--- config.mk ---
export PLATFORM = asap7
export DESIGN_NAME = sub_div_sequencer_flat
export DESIGN_NICKNAME = d
export VERILOG_FILES = /design/src/rtl/sub_div_sequencer_if.sv /design/src/rtl/sub_div_sequencer.sv /design/src/flat_wrapper.sv
export SDC_FILE = /design/constraint.sdc
export NUM_CORES = 1
export LEC_CHECK = 0
export BUFFER_PORTS_ARGS = -buffer_cell BUFx4_ASAP7_75t_R
export CORE_MARGIN = 2
export CORE_UTILIZATION = 50
export CORNER = TC
export DETAILED_ROUTE_END_ITERATION = 12
export PLACE_DENSITY = 0.87
export REMOVE_ABC_BUFFERS = 1
export SLEW_MARGIN = 10
export SYNTH_ARGS = -nofsm -noshare
export SYNTH_HDL_FRONTEND = slang
export SYNTH_SLANG_ARGS = --single-unit
--- constraint.sdc ---
# times in ps, capacitances in fF
create_clock -name Clk -period 740 [get_ports Clk]
set_clock_uncertainty 15 [all_clocks]
set_input_delay 0 -clock Clk [delete_from_list [all_inputs] [get_ports Clk]]
set_output_delay 0 -clock Clk [all_outputs]
set_load 2 [all_outputs]
--- src/rtl/sub_div_sequencer_if.sv ---
// sub_div_sequencer_if: divider request/result bus plus the shared subtractor hookup; SUB_DIV_SIGNED_EN adds Signed.
interface sub_div_sequencer_if #(parameter int WIDTH = 32);
    logic             Start;
    logic [WIDTH-1:0] Dividend;
    logic [WIDTH-1:0] Divisor;
`ifdef SUB_DIV_SIGNED_EN
    logic             Signed;
`endif
    logic [63:0]      SubA;
    logic [63:0]      SubB;
    logic [63:0]      SubOut;
    logic             Busy;
    logic             Done;
    logic [WIDTH-1:0] Quotient;
    logic [WIDTH-1:0] Remainder;
    modport master (
`ifdef SUB_DIV_SIGNED_EN
        output Signed,
`endif
        output Start, Dividend, Divisor, SubOut,
        input  SubA, SubB, Busy, Done, Quotient, Remainder
    );
    modport slave (
`ifdef SUB_DIV_SIGNED_EN
        input  Signed,
`endif
        input  Start, Dividend, Divisor, SubOut,
        output SubA, SubB, Busy, Done, Quotient, Remainder
    );
endinterface

--- src/rtl/sub_div_sequencer.sv ---
// sub_div_sequencer: restoring divider sequencing an external 64-bit subtractor; SUB_DIV_SIGNED_EN enables signed mode.
module sub_div_sequencer #(
    parameter int WIDTH = 32,
    parameter int CNT_W = 6
) (
    input logic Clk,
    input logic Reset,
    sub_div_sequencer_if.slave bus
);
    typedef enum logic {IDLE, RUN} state_t;
    state_t state;
    logic [WIDTH-1:0] r, q, d;
    logic [CNT_W-1:0] count;
    logic [WIDTH:0] p;
    logic diff_ok;
    logic [WIDTH-1:0] r_next, q_next, q_fin, r_fin, a_mag, b_mag;
    logic qneg, rneg;
    logic unused_sub;
    assign p          = {r, q[WIDTH-1]};
    assign bus.SubA   = (state == RUN) ? 64'(p) : '0;
    assign bus.SubB   = (state == RUN) ? 64'(d) : '0;
    // P < 2*D keeps the difference in range, so bit 63 is an exact borrow
    assign diff_ok    = ~bus.SubOut[63];
    assign unused_sub = ^bus.SubOut[62:WIDTH];
    assign r_next     = diff_ok ? bus.SubOut[WIDTH-1:0] : p[WIDTH-1:0];
    assign q_next     = {q[WIDTH-2:0], diff_ok};
`ifdef SUB_DIV_SIGNED_EN
    logic a_neg, b_neg;
    assign a_neg = bus.Signed & bus.Dividend[WIDTH-1];
    assign b_neg = bus.Signed & bus.Divisor[WIDTH-1];
    assign a_mag = a_neg ? -bus.Dividend : bus.Dividend;
    assign b_mag = b_neg ? -bus.Divisor : bus.Divisor;
    assign q_fin = qneg ? -q_next : q_next;
    assign r_fin = rneg ? -r_next : r_next;
`else
    logic a_neg, b_neg;
    assign a_neg = 1'b0;
    assign b_neg = 1'b0;
    assign a_mag = bus.Dividend;
    assign b_mag = bus.Divisor;
    assign q_fin = q_next;
    assign r_fin = r_next;
`endif
    always_ff @(posedge Clk) begin
        if (Reset) begin
            state         <= IDLE;
            bus.Busy      <= 1'b0;
            bus.Done      <= 1'b0;
            bus.Quotient  <= '0;
            bus.Remainder <= '0;
            r             <= '0;
            q             <= '0;
            d             <= '0;
            count         <= '0;
            qneg          <= 1'b0;
            rneg          <= 1'b0;
        end else begin
            bus.Done <= 1'b0;
            if (state == IDLE) begin
                if (bus.Start && bus.Divisor == '0) begin
                    bus.Quotient  <= '1;
                    bus.Remainder <= bus.Dividend;
                    bus.Done      <= 1'b1;
                end else if (bus.Start) begin
                    d        <= b_mag;
                    q        <= a_mag;
                    r        <= '0;
                    count    <= '0;
                    qneg     <= a_neg ^ b_neg;
                    rneg     <= a_neg;
                    state    <= RUN;
                    bus.Busy <= 1'b1;
                end
            end else begin
                r     <= r_next;
                q     <= q_next;
                count <= count + 1'b1;
                if (count == CNT_W'(WIDTH - 1)) begin
                    bus.Quotient  <= q_fin;
                    bus.Remainder <= r_fin;
                    bus.Done      <= 1'b1;
                    bus.Busy      <= 1'b0;
                    state         <= IDLE;
                end
            end
        end
    end
endmodule

--- src/flat_wrapper.sv ---
// flat-port wrapper written by rule: the top's interface ports become plain ports
module sub_div_sequencer_flat 
#(
    parameter int WIDTH = 32,
    parameter int CNT_W = 6
)
  (Clk, Reset, bus_Start, bus_Dividend, bus_Divisor, bus_SubOut, bus_SubA, bus_SubB, bus_Busy, bus_Done, bus_Quotient, bus_Remainder);
  sub_div_sequencer_if #(.WIDTH(WIDTH)) bus_i ();
  input logic Clk;
  input logic Reset;
  input wire logic [$bits(bus_i.Start)-1:0] bus_Start;
  input wire logic [$bits(bus_i.Dividend)-1:0] bus_Dividend;
  input wire logic [$bits(bus_i.Divisor)-1:0] bus_Divisor;
  input wire logic [$bits(bus_i.SubOut)-1:0] bus_SubOut;
  output wire logic [$bits(bus_i.SubA)-1:0] bus_SubA;
  output wire logic [$bits(bus_i.SubB)-1:0] bus_SubB;
  output wire logic [$bits(bus_i.Busy)-1:0] bus_Busy;
  output wire logic [$bits(bus_i.Done)-1:0] bus_Done;
  output wire logic [$bits(bus_i.Quotient)-1:0] bus_Quotient;
  output wire logic [$bits(bus_i.Remainder)-1:0] bus_Remainder;
  assign bus_i.Start = bus_Start;
  assign bus_i.Dividend = bus_Dividend;
  assign bus_i.Divisor = bus_Divisor;
  assign bus_i.SubOut = bus_SubOut;
  assign bus_SubA = bus_i.SubA;
  assign bus_SubB = bus_i.SubB;
  assign bus_Busy = bus_i.Busy;
  assign bus_Done = bus_i.Done;
  assign bus_Quotient = bus_i.Quotient;
  assign bus_Remainder = bus_i.Remainder;
  sub_div_sequencer #(.WIDTH(WIDTH), .CNT_W(CNT_W)) u_core (.Clk(Clk), .Reset(Reset), .bus(bus_i));
endmodule
--- asap7_excerpts/config.mk ---
# From asap7/config.mk (excerpt)
# The design's config.mk overrides what is set with ?=.
export DONT_USE_CELLS          = *x1p*_ASAP7* *xp*_ASAP7*
export DONT_USE_CELLS          += SDF* ICG*
export IO_PLACER_H             ?= M4
export IO_PLACER_V             ?= M5
export MIN_ROUTING_LAYER       ?= M2
export MIN_CLK_ROUTING_LAYER   ?= M4
export MAX_ROUTING_LAYER       ?= M7
--- asap7_excerpts/tech.lef ---
# From asap7/lef/asap7_tech_1x_201209.lef (excerpt)
LAYER M1
  TYPE ROUTING ;
  DIRECTION VERTICAL ;
  PITCH 0.036 ;
  WIDTH 0.018 ;
END M1
LAYER M2
  TYPE ROUTING ;
  DIRECTION HORIZONTAL ;
  WIDTH 0.018 ;
  PITCH 0.045 0.036 ;
END M2
LAYER M3
  TYPE ROUTING ;
  DIRECTION VERTICAL ;
  PITCH 0.036 ;
  WIDTH 0.018 ;
END M3
LAYER M4
  TYPE ROUTING ;
  DIRECTION HORIZONTAL ;
  PITCH 0.048 ;
  WIDTH 0.024 ;
END M4
LAYER M5
  TYPE ROUTING ;
  DIRECTION VERTICAL ;
  PITCH 0.048 ;
  WIDTH 0.024 ;
END M5
LAYER M6
  TYPE ROUTING ;
  DIRECTION HORIZONTAL ;
  PITCH 0.064 ;
  WIDTH 0.032 ;
END M6
LAYER M7
  TYPE ROUTING ;
  DIRECTION VERTICAL ;
  PITCH 0.064 ;
  WIDTH 0.032 ;
  TYPE ROUTING ;
  DIRECTION VERTICAL ;
END M7
# From asap7/lef/asap7sc7p5t_28_R_1x_220121a.lef (excerpt)
SITE asap7sc7p5t
  CLASS CORE ;
  SIZE 0.054 BY 0.270 ;
END asap7sc7p5t
--- asap7_excerpts/setRC.tcl ---
# From asap7/setRC.tcl (excerpt)
# Resistance in kohm and capacitance in fF, per um of wire. Final timing uses extracted values instead.
set_layer_rc -layer M2 -resistance 4.62311E-02 -capacitance 1.84542E-01
set_layer_rc -layer M3 -resistance 3.63251E-02 -capacitance 1.53955E-01
set_layer_rc -layer M4 -resistance 2.03083E-02 -capacitance 1.89434E-01
set_layer_rc -layer M5 -resistance 1.93005E-02 -capacitance 1.71593E-01
set_layer_rc -layer M6 -resistance 1.18619E-02 -capacitance 1.76146E-01
set_layer_rc -layer M7 -resistance 1.25311E-02 -capacitance 1.47030E-01
set_wire_rc -signal -resistance 3.23151E-02 -capacitance 1.73323E-01
set_wire_rc -clock -resistance 5.13971E-02 -capacitance 1.44549E-01
--- asap7_excerpts/cells.lib ---
/* An excerpt, not the whole library; the values are those that the flow read. It holds, for a
   selection of cell families, the type with the most instances after synthesis (run 1). Some cells
   of the worst setup path after layout (run 1) are included. Some of that path's arcs have their
   delay table, in full. Where several tables fit an arc's edges, the slowest sets its delay; tables
   that set no delay on this path are left out. Further tables are examples, with their first few
   index points only. All files have the units and conditions of the first. Everything else is left
   out. */
/* asap7/lib/NLDM/asap7sc7p5t_AO_RVT_TT_nldm_211120.lib.gz */
library (asap7sc7p5t_AO_RVT_TT_nldm_211120) {
  delay_model : table_lookup;
  capacitive_load_unit (1,ff);
  leakage_power_unit : "1pW";
  time_unit : "1ps";
  voltage_unit : "1V";
  input_threshold_pct_fall : 50;
  input_threshold_pct_rise : 50;
  nom_temperature : 25;
  nom_voltage : 0.7;
  output_threshold_pct_fall : 50;
  output_threshold_pct_rise : 50;
  slew_lower_threshold_pct_fall : 10;
  slew_lower_threshold_pct_rise : 10;
  slew_upper_threshold_pct_fall : 90;
  slew_upper_threshold_pct_rise : 90;
  operating_conditions (PVT_0P7V_25C) {
    process : 1;
    temperature : 25;
    voltage : 0.7;
  }
  lu_table_template (delay_template_7x7_x1) {
    variable_1 : input_net_transition;
    variable_2 : total_output_net_capacitance;
  }
  cell (AOI221x1_ASAP7_75t_R) {
    area : 0.20412;
    pin (Y) {
      direction : output;
      function : "(!A1 * !B1 * !C) + (!A1 * !B2 * !C) + (!A2 * !B1 * !C) + (!A2 * !B2 * !C)";
      timing () {
        related_pin : "B1";
        timing_sense : negative_unate;
        timing_type : combinational;
        when : "(A1 * !A2 * B2 * !C)";
        cell_fall (delay_template_7x7_x1) {
          index_1 ("5, 10, 20, 40, 80, 160, 320");
          index_2 ("0.72, 1.44, 2.88, 5.76, 11.52, 23.04, 46.08");
          values ( \
            "13.1275, 17.3218, 25.727, 42.1558, 74.9437, 140.22, 270.9", \
            "14.5512, 18.8702, 27.2103, 43.7194, 76.4268, 141.76, 272.439", \
            "17.6958, 22.0018, 30.4407, 46.8272, 79.661, 144.981, 275.546", \
            "23.0594, 28.3183, 37.066, 53.6244, 86.164, 151.424, 282.007", \
            "30.3744, 37.4575, 48.7752, 67.1471, 99.7421, 164.977, 294.995", \
            "40.8676, 49.9612, 64.8715, 89.2193, 127.311, 192.316, 322.652", \
            "55.4482, 67.1806, 86.7258, 119.047, 169.266, 246.614, 377.117" \
          );
        }
      }
    }
    pin (A1) {
      direction : input;
      capacitance : 0.882277;
    }
    pin (A2) {
      direction : input;
      capacitance : 0.835462;
    }
    pin (B1) {
      direction : input;
      capacitance : 0.88196;
    }
    pin (B2) {
      direction : input;
      capacitance : 0.841105;
    }
    pin (C) {
      direction : input;
      capacitance : 0.869254;
    }
  }
}
/* asap7/lib/NLDM/asap7sc7p5t_INVBUF_RVT_TT_nldm_220122.lib.gz */
library (asap7sc7p5t_INVBUF_RVT_TT_nldm_211120) {
  cell (BUFx2_ASAP7_75t_R) {
    area : 0.0729;
    leakage_power () {
      value : 136.426;
    }
    pin (Y) {
      direction : output;
      function : "A";
    }
    pin (A) {
      direction : input;
      capacitance : 0.534279;
    }
  }
  cell (INVx1_ASAP7_75t_R) {
    area : 0.04374;
    leakage_power () {
      value : 51.1588;
    }
    pin (Y) {
      direction : output;
      function : "!A";
    }
    pin (A) {
      direction : input;
      capacitance : 0.619928;
    }
  }
}
/* asap7/lib/NLDM/asap7sc7p5t_SEQ_RVT_TT_nldm_220123.lib */
library (asap7sc7p5t_SEQ_RVT_TT_nldm_220123) {
  power_lut_template (passive_power_template_7x1) {
    variable_1 : input_transition_time;
  }
  cell (DFFHQNx1_ASAP7_75t_R) {
    area : 0.2916;
    leakage_power () {
      value : 229.737;
    }
    pin (QN) {
      direction : output;
      function : "IQN";
    }
    pin (CLK) {
      direction : input;
      capacitance : 0.474736;
      internal_power () {
        when : "(!D * !QN)";
        fall_power (passive_power_template_7x1) {
          index_1 ("5, 10");
          values ( \
            "0.573837, 0.570405" \
          );
        }
      }
    }
    pin (D) {
      direction : input;
      capacitance : 0.558822;
    }
    ff (IQN,IQNN) {
      clocked_on : "CLK";
      next_state : "!D";
    }
  }
}
/* asap7/lib/NLDM/asap7sc7p5t_SIMPLE_RVT_TT_nldm_211120.lib.gz */
library (asap7sc7p5t_SIMPLE_RVT_TT_nldm_211120) {
  lu_table_template (delay_template_7x7_x1) {
    variable_1 : input_net_transition;
    variable_2 : total_output_net_capacitance;
  }
  cell (NOR2x1_ASAP7_75t_R) {
    area : 0.08748;
    leakage_power () {
      value : 82.0628;
    }
    pin (Y) {
      direction : output;
      function : "(!A * !B)";
    }
    pin (A) {
      direction : input;
      capacitance : 1.00136;
    }
    pin (B) {
      direction : input;
      capacitance : 1.01718;
    }
  }
  cell (OR5x1_ASAP7_75t_R) {
    area : 0.11664;
    pin (Y) {
      direction : output;
      function : "(A) + (B) + (C) + (D) + (E)";
      timing () {
        related_pin : "E";
        timing_sense : positive_unate;
        timing_type : combinational;
        cell_rise (delay_template_7x7_x1) {
          index_1 ("5, 10, 20, 40, 80, 160, 320");
          index_2 ("0.72, 1.44, 2.88, 5.76, 11.52, 23.04, 46.08");
          values ( \
            "19.0909, 22.5053, 28.6779, 40.4107, 63.3842, 108.943, 199.821", \
            "20.8341, 24.237, 30.4012, 42.1393, 65.1157, 110.676, 201.555", \
            "24.3858, 27.7467, 33.8572, 45.5947, 68.5563, 114.124, 205.007", \
            "30.6229, 33.9887, 40.048, 51.8542, 74.8307, 120.412, 211.292", \
            "39.3917, 42.8564, 49.0437, 60.7845, 83.6876, 129.366, 220.267", \
            "51.3199, 55.0316, 61.2133, 72.9377, 95.9664, 141.598, 232.496", \
            "66.8169, 70.9707, 77.551, 89.3115, 112.27, 157.866, 249.149" \
          );
        }
      }
    }
    pin (A) {
      direction : input;
      capacitance : 0.516661;
    }
    pin (B) {
      direction : input;
      capacitance : 0.469667;
    }
    pin (C) {
      direction : input;
      capacitance : 0.468006;
    }
    pin (D) {
      direction : input;
      capacitance : 0.468636;
    }
    pin (E) {
      direction : input;
      capacitance : 0.505944;
    }
  }
}
**Cells and area after synthesis (run 1), for the excerpt's cell types**

Instances and area:

| cell | count | area (um^2) |
|---|---|---|
| DFFHQNx1 | 169 | 49.280 |
| BUFx2 | 143 | 10.425 |
| NOR2x1 | 104 | 9.098 |
| INVx1 | 103 | 4.505 |
| AOI221x1 | 32 | 6.532 |
| OR5x1 | 2 | 0.233 |
| other types (22) | 441 | 49.776 |
| total | 994 | 129.849 |

**Worst setup path after layout (run 1), arc by arc**

With extracted wires. A load is pins plus wire; the timer also models wire resistance, so a delay can differ from the table's value at that load.

- Path kind: register to register
- Clock arrival at the launching flip-flop: 82.5 ps

Arc by arc:

| cell | timing arc | edges | wire delay to the input (ps) | slew at the input (ps) | fanout | output load (fF) | cell delay (ps) |
|---|---|---|---|---|---|---|---|
| DFFHQNx3 | CLK -> QN | rise -> fall | 0.0 | 16.1 | 21 | 22.58 | 108.7 |
| NAND2x1 | A -> Y | fall -> rise | 2.7 | 83.9 | 36 | 26.65 | 138.4 |
| OR5x1 | E -> Y | rise -> rise | 5.7 | 258.4 | 33 | 27.10 | 163.4 |
| AND2x4 | B -> Y | rise -> rise | 3.8 | 257.9 | 33 | 37.35 | 82.9 |
| AOI221x1 | B1 -> Y | rise -> fall | 1.3 | 96.1 | 1 | 0.58 | 31.0 |
| BUFx2 | A -> Y | fall -> fall | 0.0 | 36.4 | 1 | 0.87 | 27.9 |

- Arrival time: 648.4 ps
- Required time: 803.2 ps
- Slack: 154.8 ps

==> impl_metrics.yaml, run 1 <==
job:
  cap_violations: 0
power:
  comb_power_share: 0.196
  power.switching_uw: 186
  powerDensity_mw_per_mm2: 3670
  p_leak_uw: 0.175
  swShare: 0.275
  finalPower_uw: 678
  vdd_drop_max_mv: 1.75
  p_seq_frac: 0.434
  power.clock.fraction: 0.370
  internal_power_uw: 492
finish:
  layout_common_cells: "BUFx2, BUFx4, DFFHQNx1, NOR2x1, INVx1"
  syn2layout_area_growth_pct: 42.4
  instances_no_fill: 1706
  nNetsFinal: 1707
  design_area_um2: 185
  final_common_cell: "BUFx2"
  drive_gt1_frac: 0.522
  n_antenna_cell: 0
timing:
  report.final.hold_viol_count: 0
  worst_slew_pin_slew_ps: 365
  period_share: 0.791
  rsz0062_at_grt: "false"
  timing.slew.headroom: -0.141
  setup_violations: 0
  fin_crit_ps: 585
  final_max_slew_viol_count: 53
  tns_ps: 0
  max_freq_mhz: 1710
  hold_slack_ps: 1.57
run_status:
  status: "finished, violations left"
  violations: "slew limit"
clocking:
  tritoncts: "done"
  cts_sinks: 169
  cts_buffers: 17
  clk_latency_ps: 85
  cts_root_buf: "BUFx4"
  clkTransAtPathRegs_ps: 18
  clockBufferDepth: 2
  cts_resized: 0
  h-tree-depth: 4
worst_setup_path:
  startpoint: "u_core.state"
  r2r-end: "u_core.bus.Quotient[0]"
  cp-start-kind: "flop"
  cp-end-kind: "flop"
  ff2ff_path_depth: 5
  critical_path_class: "reg2reg"
  critPathMaxFanout: 36
  crit_required_ps: 803
  critPathArrivalTime_ps: 648
  r2r_slack_ps: 155
  reg2reg_from: "u_core.state"
min_path:
  hp-start: "bus_SubOut[63]"
  hp-class: "in2reg"
  holdPathEnd: "u_core.bus.Quotient[0]"
  hold_path_depth: 6
grt:
  grt_usage: 0.106
  grt_max_degree: 93
  grt_pass1_vias: 10500
  grt_overflow: 0
  grt_pass1_wl_um: 5660
die:
  dieWidth_um: 20.1
  ios: 325
  rows: 59
  initial_core_util: 0.508
  fp.coreArea_um2: 255
  die_y_um: 20.1
  dieArea_um2: 405
route:
  antenna_left: 0
  drtPass1Iterations: 4
  wl_m3_um: 2100
  wl_um: 4130
  vias: 12000
  drt-m2-wl_um: 1350
  viasPerCell: 7.02
  wl_per_cell_um: 2.42
  drc_errors: 0
  m4WireLength_um: 519
  drt_iter0_markers: 383
yosys:
  syn_area_um2: 130
  yosysSeqAreaShare: 0.380
  synth_ff_type: "DFFHQNx1"
  synth_top_area_frac: 0.380
  ys_ff_latch: 169
  yosysTopAreaCell: "DFFHQNx1"
  async_reset_ff_frac: 0
  synth.area.top_cells: "DFFHQNx1, BUFx2, NOR2x1"
  syn_inst: 994
  synth_area_per_cell_um2: 0.131
  synthDistinctLibCells: 28
  yosys_warnings: 1
place:
  placedInstanceArea_um2: 149
  place_congestion: 0.562
  dp.cells: 1260
  io_buffers: 230
  dp.final_hpwl_um: 2330
==> power by group through the flow <==
stage | Combinational (µW) | Clock, µW | Sequential, µW
after global placement | 93.2 | 0 | 303
after detailed placement | 93.9 | 0 | 303
after floorplan | 60.4 | 0 | 307
after CTS | 114 | 251 | 294
final | 133 | 251 | 294
after global routing | 138 | 259 | 295
==> per-stage QoR <==
stage          utilization  worst slack, ps
2_1_floorplan            -             -610
3_3_place_gp         0.582              196
3_5_place_dp         0.582              190
4_1_cts              0.679              170
5_1_grt              0.724              142
6_report             0.724              155
==> final cells by class <==
class	count	area [µm²]
clock inverter	9	1.33
clock buffer	22	4.64
tie	63	2.76
timing repair buffer	655	54.7
multi-input combinational	567	64.3
inverter	103	4.55
sequential	169	49.3
tap	118	3.44
fill	1026	70.5
==> flip-flops by register name, indices dropped and copies added (netlist names) <==
| signal | cells |
|---|---|
| u_core.bus.Remainder | 32 |
| u_core.state | 1 |
| u_core.q | 32 |
| u_core.bus.Done | 1 |
| u_core.d | 32 |
| u_core.bus.Busy | 1 |
| u_core.r | 32 |
| u_core.count | 6 |
| u_core.bus.Quotient | 32 |
==> metal layers <==
metal | global-route usage | part of all wire
M2 | 0.216 | 0.33
M3 | 0.218 | 0.51
M4 | 0.0579 | 0.13
M5 | 0.0273 | 0.038
M6 | 0 | 0
M7 | 0 | 0
==> cells by family after synthesis <==
group / Yosys count / synth area share
compound gates: 293 / 0.307
xor+xnor: 2 / 0.00247
buf+inv: 257 / 0.125
flops: 169 / 0.380
other cells: 1 / 0.000337
simple gates: 272 / 0.186
==> synth_stat cells, drive strengths merged (29+ instances only) <==
cell	number
AO221	32
AOI21	36
AOI211	29
AOI221	32
BUF	154
DFFHQN	169
INV	103
NAND2	68
NOR2	104
OA21	62
OA211	63
OAI22	36
OR3	71
==> critical path, stage by stage, from the launching register on <==
cell and delay, ps:
DFFHQNx3 109, NAND2x1 138, OR5x1 163, AND2x4 83
AOI221x1 31, BUFx2 28
==> how the worst max path moves through the flow <==
stage          slack (ps)                       to  cells after the start
4_1_cts               170   u_core.bus.Quotient[0]                      5
2_1_floorplan        -610             u_core.state                      3
6_report              155   u_core.bus.Quotient[0]                      5
3_5_place_dp          190  u_core.bus.Quotient[16]                      4
3_3_place_gp          196  u_core.bus.Quotient[12]                      4
5_1_grt               142   u_core.bus.Quotient[0]                      5
==> what timing repair did <==
action                                 4_1_cts  5_1_grt
endpoints found under the hold margin      134       71
setup buffers                                0        0
hold buffers                               259      156
(Power assumes the default switching activity.)
==> run 2: changes to the inputs <==
--- a/config.mk
+++ b/config.mk
@@ -7,7 +7,7 @@
 export LEC_CHECK = 0
 export BUFFER_PORTS_ARGS = -buffer_cell BUFx4_ASAP7_75t_R
 export CORE_MARGIN = 2
-export CORE_UTILIZATION = 50
+export CORE_UTILIZATION = 48
 export CORNER = TC
 export DETAILED_ROUTE_END_ITERATION = 12
 export PLACE_DENSITY = 0.87
==> constraint.sdc (replaced) <==
# times in ps, capacitances in fF
create_clock -name Clk -period 524 [get_ports Clk]
set_clock_uncertainty 15 [all_clocks]
set_input_delay 0 -clock Clk [delete_from_list [all_inputs] [get_ports Clk]]
set_output_delay 0 -clock Clk [all_outputs]
set_load 2 [all_outputs]
==> run 2 against run 1 <==
Effect of this change:
- the run now ends clean
- final cell count grew 1.3%
- highest routed layer unchanged
- combinational power grew 43%
- worst setup slack lost 82 ps
- clock-buffer cell count shrank 5
- clock power grew 37%
- routed wire length grew 2.1%
- total power grew 40%
- critical endpoint unchanged
- global-route usage shrank 0.16 points
- first-iteration DRC count shrank 25%
==> impl_metrics.yaml, run 2 (synthesis gave the netlist of run 1 again) <==
run_status:
  status: "complete, no violations"
finish:
  n_antenna_cell: 0
  layout_common_cells: "BUFx2, BUFx4, DFFHQNx1, NOR2x1, INVx1"
  syn2layout_area_growth_pct: 44.5
  fill_cells: 1110
  instances_no_fill: 1729
  final_common_cell: "BUFx2"
  drive_gt1_frac: 0.528
  nNetsFinal: 1727
route:
  drt_iter0_markers: 287
  wl_per_cell_um: 2.44
  drtPass1Iterations: 4
  drc_errors: 0
  antenna_left: 0
  vias: 12200
  viasPerCell: 7.05
  wl_um: 4220
power:
  powerDensity_mw_per_mm2: 5070
  p_leak_uw: 0.178
  vdd_drop_max_mv: 3.39
worst_setup_path:
  r2r-end: "u_core.bus.Quotient[0]"
  cp_cell_sequence: "NAND2x1 -> OR5x1 -> AND2x4 -> AOI221x1 -> BUFx2"
  reg2reg_from: "u_core.state"
  ff2ff_path_depth: 5
  r2r_slack_ps: 73
  cp-start-kind: "flop"
  crit_required_ps: 593
  critPathMaxFanout: 33
  path_buf_inv: 1
  cp_top_family: "simple AND/OR/NAND/NOR gates"
  cpPeakStageDelay_ps: 132
  crit_slowest_cell: "OR5x1"
  path_depth: 5
  cp-end-kind: "flop"
  critical_path_class: "reg2reg"
  critPathArrivalTime_ps: 520
timing:
  setup_violations: 0
  worst_slew_pin_slew_ps: 258
  period_share: 0.861
  tns_ps: 0
  max_freq_mhz: 2220
  report.final.hold_viol_count: 0
  rsz0062_at_grt: "false"
  final_max_slew_viol_count: 0
  timing.slew.headroom: 0.195
  fin_crit_ps: 451
place:
  io_buffers: 230
  dp.cells: 1269
  dp.final_hpwl_um: 2420
  place_congestion: 0.567
grt:
  grt_max_degree: 117
  grt_usage: 0.105
  grt_pass1_vias: 10400
  grt_pass1_wl_um: 5650
  grt_overflow: 0
clocking:
  clkTransAtPathRegs_ps: 19
  tritoncts: "done"
  cts_root_buf: "BUFx4"
  h-tree-depth: 4
  cts_resized: 0
  postCtsSetupBuffers: 0
  cts_buffers: 17
  clk_latency_ps: 86
  clockBufferDepth: 2
  cts_sinks: 169
die:
  dieArea_um2: 418
  ios: 325
  rows: 60
  die_y_um: 20.4
  initial_core_util: 0.490
  fp.coreArea_um2: 265
  dieWidth_um: 20.4
min_path:
  hold_path_depth: 7
  hp-class: "in2reg"
  hp-start: "bus_Dividend[12]"
  holdPathEnd: "u_core.q[12]"
job:
  cap_violations: 0
run 2: cell count changes in the layout (fill, tap and decap cells not counted), sizes merged:
| cell | previous run | this run |
|---|---|---|
| CKINVDC | 2 | 8 |
| BUF | 677 | 692 |
run 2: worst max-delay path by stage:
| stage | end | slack, ps | start |
|---|---|---|---|
| 6_report | u_core.bus.Quotient[0] | 73 | u_core.state |
| 5_1_grt | u_core.bus.Quotient[0] | 60 | u_core.state |
| 4_1_cts | u_core.bus.Quotient[0] | 85 | u_core.state |
| 3_5_place_dp | u_core.bus.Quotient[22] | 113 | u_core.state |
| 3_3_place_gp | u_core.bus.Quotient[21] | 116 | u_core.state |
| 2_1_floorplan | u_core.state | -826 | u_core.state |
run 2: metal layers:
metal	vias up	track usage	routed length, µm
M1	4533	-	-
M2	6459	0.224	1370
M3	1015	0.210	2100
M4	181	0.0556	581
M5	0	0.0213	168
M6	0	0	0
M7	-	0	0
run 2: what timing repair did:
action                                 CTS  global route
setup endpoints to repair                0             0
hold buffers                           262           166
endpoints found under the hold margin  138            69
run 2: worst register-to-register path: stages, from the launching register on:
cell	delay, ps
DFFHQNx3	108
NAND2x1	36
OR5x1	132
AND2x4	91
AOI221x1	39
BUFx2	29
run 2: where the power goes:
part           total, µW  leakage [µW]  switching [µW]  internal (µW)
Combinational        190         0.132            88.8            101
Clock                345       0.00775             187            158
Sequential           415        0.0377            15.3            400
Total                950         0.178             291            659
run 2: layout make-up:
| cell class | instances | area, µm² | share of cell area |
|---|---|---|---|
| tie | 63 | 2.76 | 0.0147 |
| timing repair buffer | 675 | 56.3 | 0.300 |
| clock inverter | 15 | 3.54 | 0.0189 |
| sequential | 169 | 49.3 | 0.263 |
| inverter | 103 | 4.55 | 0.0242 |
| multi-input combinational | 567 | 64.3 | 0.343 |
| tap | 120 | 3.50 | 0.0186 |
| clock buffer | 17 | 3.37 | 0.0179 |
run 2: stage by stage:
stage                     hold WS, ps  total power (µW)   util  cell area [µm²]  setup WS (ps)
after floorplan                 -20.3               518      -              121           -826
after global placement           17.0               561  0.564              150            116
after detailed placement         18.6               562  0.564              150            113
after CTS                       -53.9               923  0.662              176           85.3
after global routing            0.503               970  0.708              188           59.5
final                            2.99               950  0.708              188           73.0
==> run 3: changes to the inputs <==
--- a/config.mk
+++ b/config.mk
@@ -10,7 +10,8 @@
 export CORE_UTILIZATION = 48
 export CORNER = TC
 export DETAILED_ROUTE_END_ITERATION = 12
-export PLACE_DENSITY = 0.87
+export GPL_ROUTABILITY_DRIVEN = 0
+export PLACE_DENSITY_LB_ADDON = 0.1
 export REMOVE_ABC_BUFFERS = 1
 export SLEW_MARGIN = 10
 export SYNTH_ARGS = -nofsm -noshare
==> run 3 against run 2 <==
Effect of this change:
- clock power rose by 8.1%
- worst hold slack got worse by 0.60 ps
- maximum frequency rose by 13%
- final area rose by 0.86%
- combinational power barely moved
- sequential share of layout area fell by 0.22 points
==> impl_metrics.yaml, run 3 (synthesis gave the netlist of run 1 again) <==
place:
  dp.cells: 1270
  io_buffers: 230
  dp.final_hpwl_um: 2320
  pre_cts_ws_ps: 159
worst_setup_path:
  r2r_slack_ps: 123
  ff2ff_path_depth: 7
  cp_cell_sequence: "OR5x1 -> NOR2x1 -> AND2x2 -> BUFx6f -> OR3x1 -> AOI21x1 -> BUFx2"
  path_buf_inv: 2
  critPathArrivalTime_ps: 465
  crit_slowest_cell: "DFFHQNx3"
  cp-end-kind: "flop"
  r2r-end: "u_core.bus.Remainder[10]"
  critPathMaxFanout: 44
  critical_path_class: "reg2reg"
  cp_top_family: "simple AND/OR/NAND/NOR gates"
  crit_required_ps: 588
  cpPeakStageDelay_ps: 84
  cp-start-kind: "flop"
  reg2reg_from: "u_core.state"
die:
  fp.coreArea_um2: 265
  rows: 60
  dieWidth_um: 20.4
  initial_core_util: 0.490
  ios: 325
  die_y_um: 20.4
  dieArea_um2: 418
clocking:
  h-tree-depth: 4
  cts_resized: 0
  cts_root_buf: "BUFx4"
  cts_buffers: 17
  cts_sinks: 169
  clkTransAtPathRegs_ps: 18
  clk_latency_ps: 86
  postCtsSetupBuffers: 0
  tritoncts: "done"
  clockBufferDepth: 2
  postCtsHoldBufs: 263
route:
  m4WireLength_um: 430
  drt-m2-wl_um: 1340
  top_layer_used: "M5"
  antenna_left: 0
  wl_m3_um: 1830
  wl_um: 3800
  viasPerCell: 6.69
  wl_per_cell_um: 2.16
  vias: 11700
  drt_iter0_markers: 191
  drc_errors: 0
  drtPass1Iterations: 4
timing:
  fin_crit_ps: 401
  rsz0062_at_grt: "false"
  period_share: 0.765
  max_freq_mhz: 2500
  fin_ws_ps: 123
  setup_violations: 0
  worst_slew_pin_slew_ps: 283
  hold_slack_ps: 2.40
  final_max_slew_viol_count: 0
  timing.slew.headroom: 0.116
  report.final.hold_viol_count: 0
  tns_ps: 0
job:
  cap_violations: 0
grt:
  grt_pass1_wl_um: 5410
  grt_usage: 0.100
  grt_max_degree: 78
  grt_pass1_vias: 10100
  grt_overflow: 0
min_path:
  hp-class: "in2reg"
  hp-start: "bus_Dividend[10]"
  holdPathEnd: "u_core.q[10]"
  hold_path_depth: 7
power:
  p_seq_frac: 0.424
  internal_power_uw: 718
  swShare: 0.265
  p_leak_uw: 0.182
  power.clock.fraction: 0.381
  power.switching_uw: 259
  comb_power_share: 0.195
  powerDensity_mw_per_mm2: 5170
  finalPower_uw: 978
  vdd_drop_max_mv: 2.79
finish:
  final_common_cell: "BUFx2"
  nNetsFinal: 1754
  instances_no_fill: 1756
  syn2layout_area_growth_pct: 45.8
  drive_gt1_frac: 0.536
  n_antenna_cell: 0
  layout_common_cells: "BUFx2, BUFx4, DFFHQNx1, NOR2x1, INVx1"
run_status:
  status: "complete, no violations"
run 3: changes by cell type in the layout (fill, tap and decap cells not counted), moves of 3 or more:
cell,previous run,this run
BUFx24,0,3
CKINVDCx8,3,0
BUFx6f,3,6
BUFx2,428,456
INVx8,3,0
run 3: layout make-up:
| type | instances | area (µm²) |
|---|---|---|
| Tie cell | 63 | 2.76 |
| Fill cell | 1351 | 75.8 |
| Timing Repair Buffer | 702 | 58.5 |
| Clock inverter | 8 | 1.22 |
| Tap cell | 120 | 3.50 |
| Multi-Input combinational cell | 567 | 64.3 |
| Inverter | 103 | 4.55 |
| Clock buffer | 24 | 5.15 |
| Sequential cell | 169 | 49.3 |
run 3: worst max-delay path by stage:
stage,start,to,slack [ps],depth (start not counted)
6_report,u_core.state,u_core.bus.Remainder[10],123,7
5_1_grt,u_core.state,bus_SubA[17],111,3
4_1_cts,u_core.state,u_core.r[20],133,5
3_5_place_dp,u_core.state,u_core.r[26],159,4
3_3_place_gp,u_core.state,u_core.r[27],161,4
2_1_floorplan,u_core.state,u_core.state,-826,3
run 3: worst register-to-register path, delay by kind of cell, from the launching register on:
family	cells	stage delay [ps]
simple gates	4	193
buf+inv	2	91
flops	1	84
compound gates	1	13
run 3: per-layer routing:
| metal | GRT usage | vias up |
|---|---|---|
| M1 | - | 4587 |
| M2 | 0.214 | 6225 |
| M3 | 0.200 | 743 |
| M4 | 0.0443 | 191 |
| M5 | 0.0319 | 0 |
| M6 | 0 | 0 |
| M7 | 0 | - |
run 3: power groups by stage:
stage                     Sequential [µW]  Clock, µW  Combinational, µW
final                                 415        373                191
after global placement                428          0                135
after detailed placement              428          0                135
after CTS                             415        376                163
after floorplan                       433          0               85.2
after global routing                  415        386                199
run 3: stage by stage:
| stage | utilization | cell area (µm²) |
|---|---|---|
| 3_5_place_dp | 0.565 | 150 |
| 5_1_grt | 0.714 | 189 |
| 2_1_floorplan | - | 121 |
| 6_report | 0.714 | 189 |
| 3_3_place_gp | 0.565 | 150 |
| 4_1_cts | 0.661 | 175 |
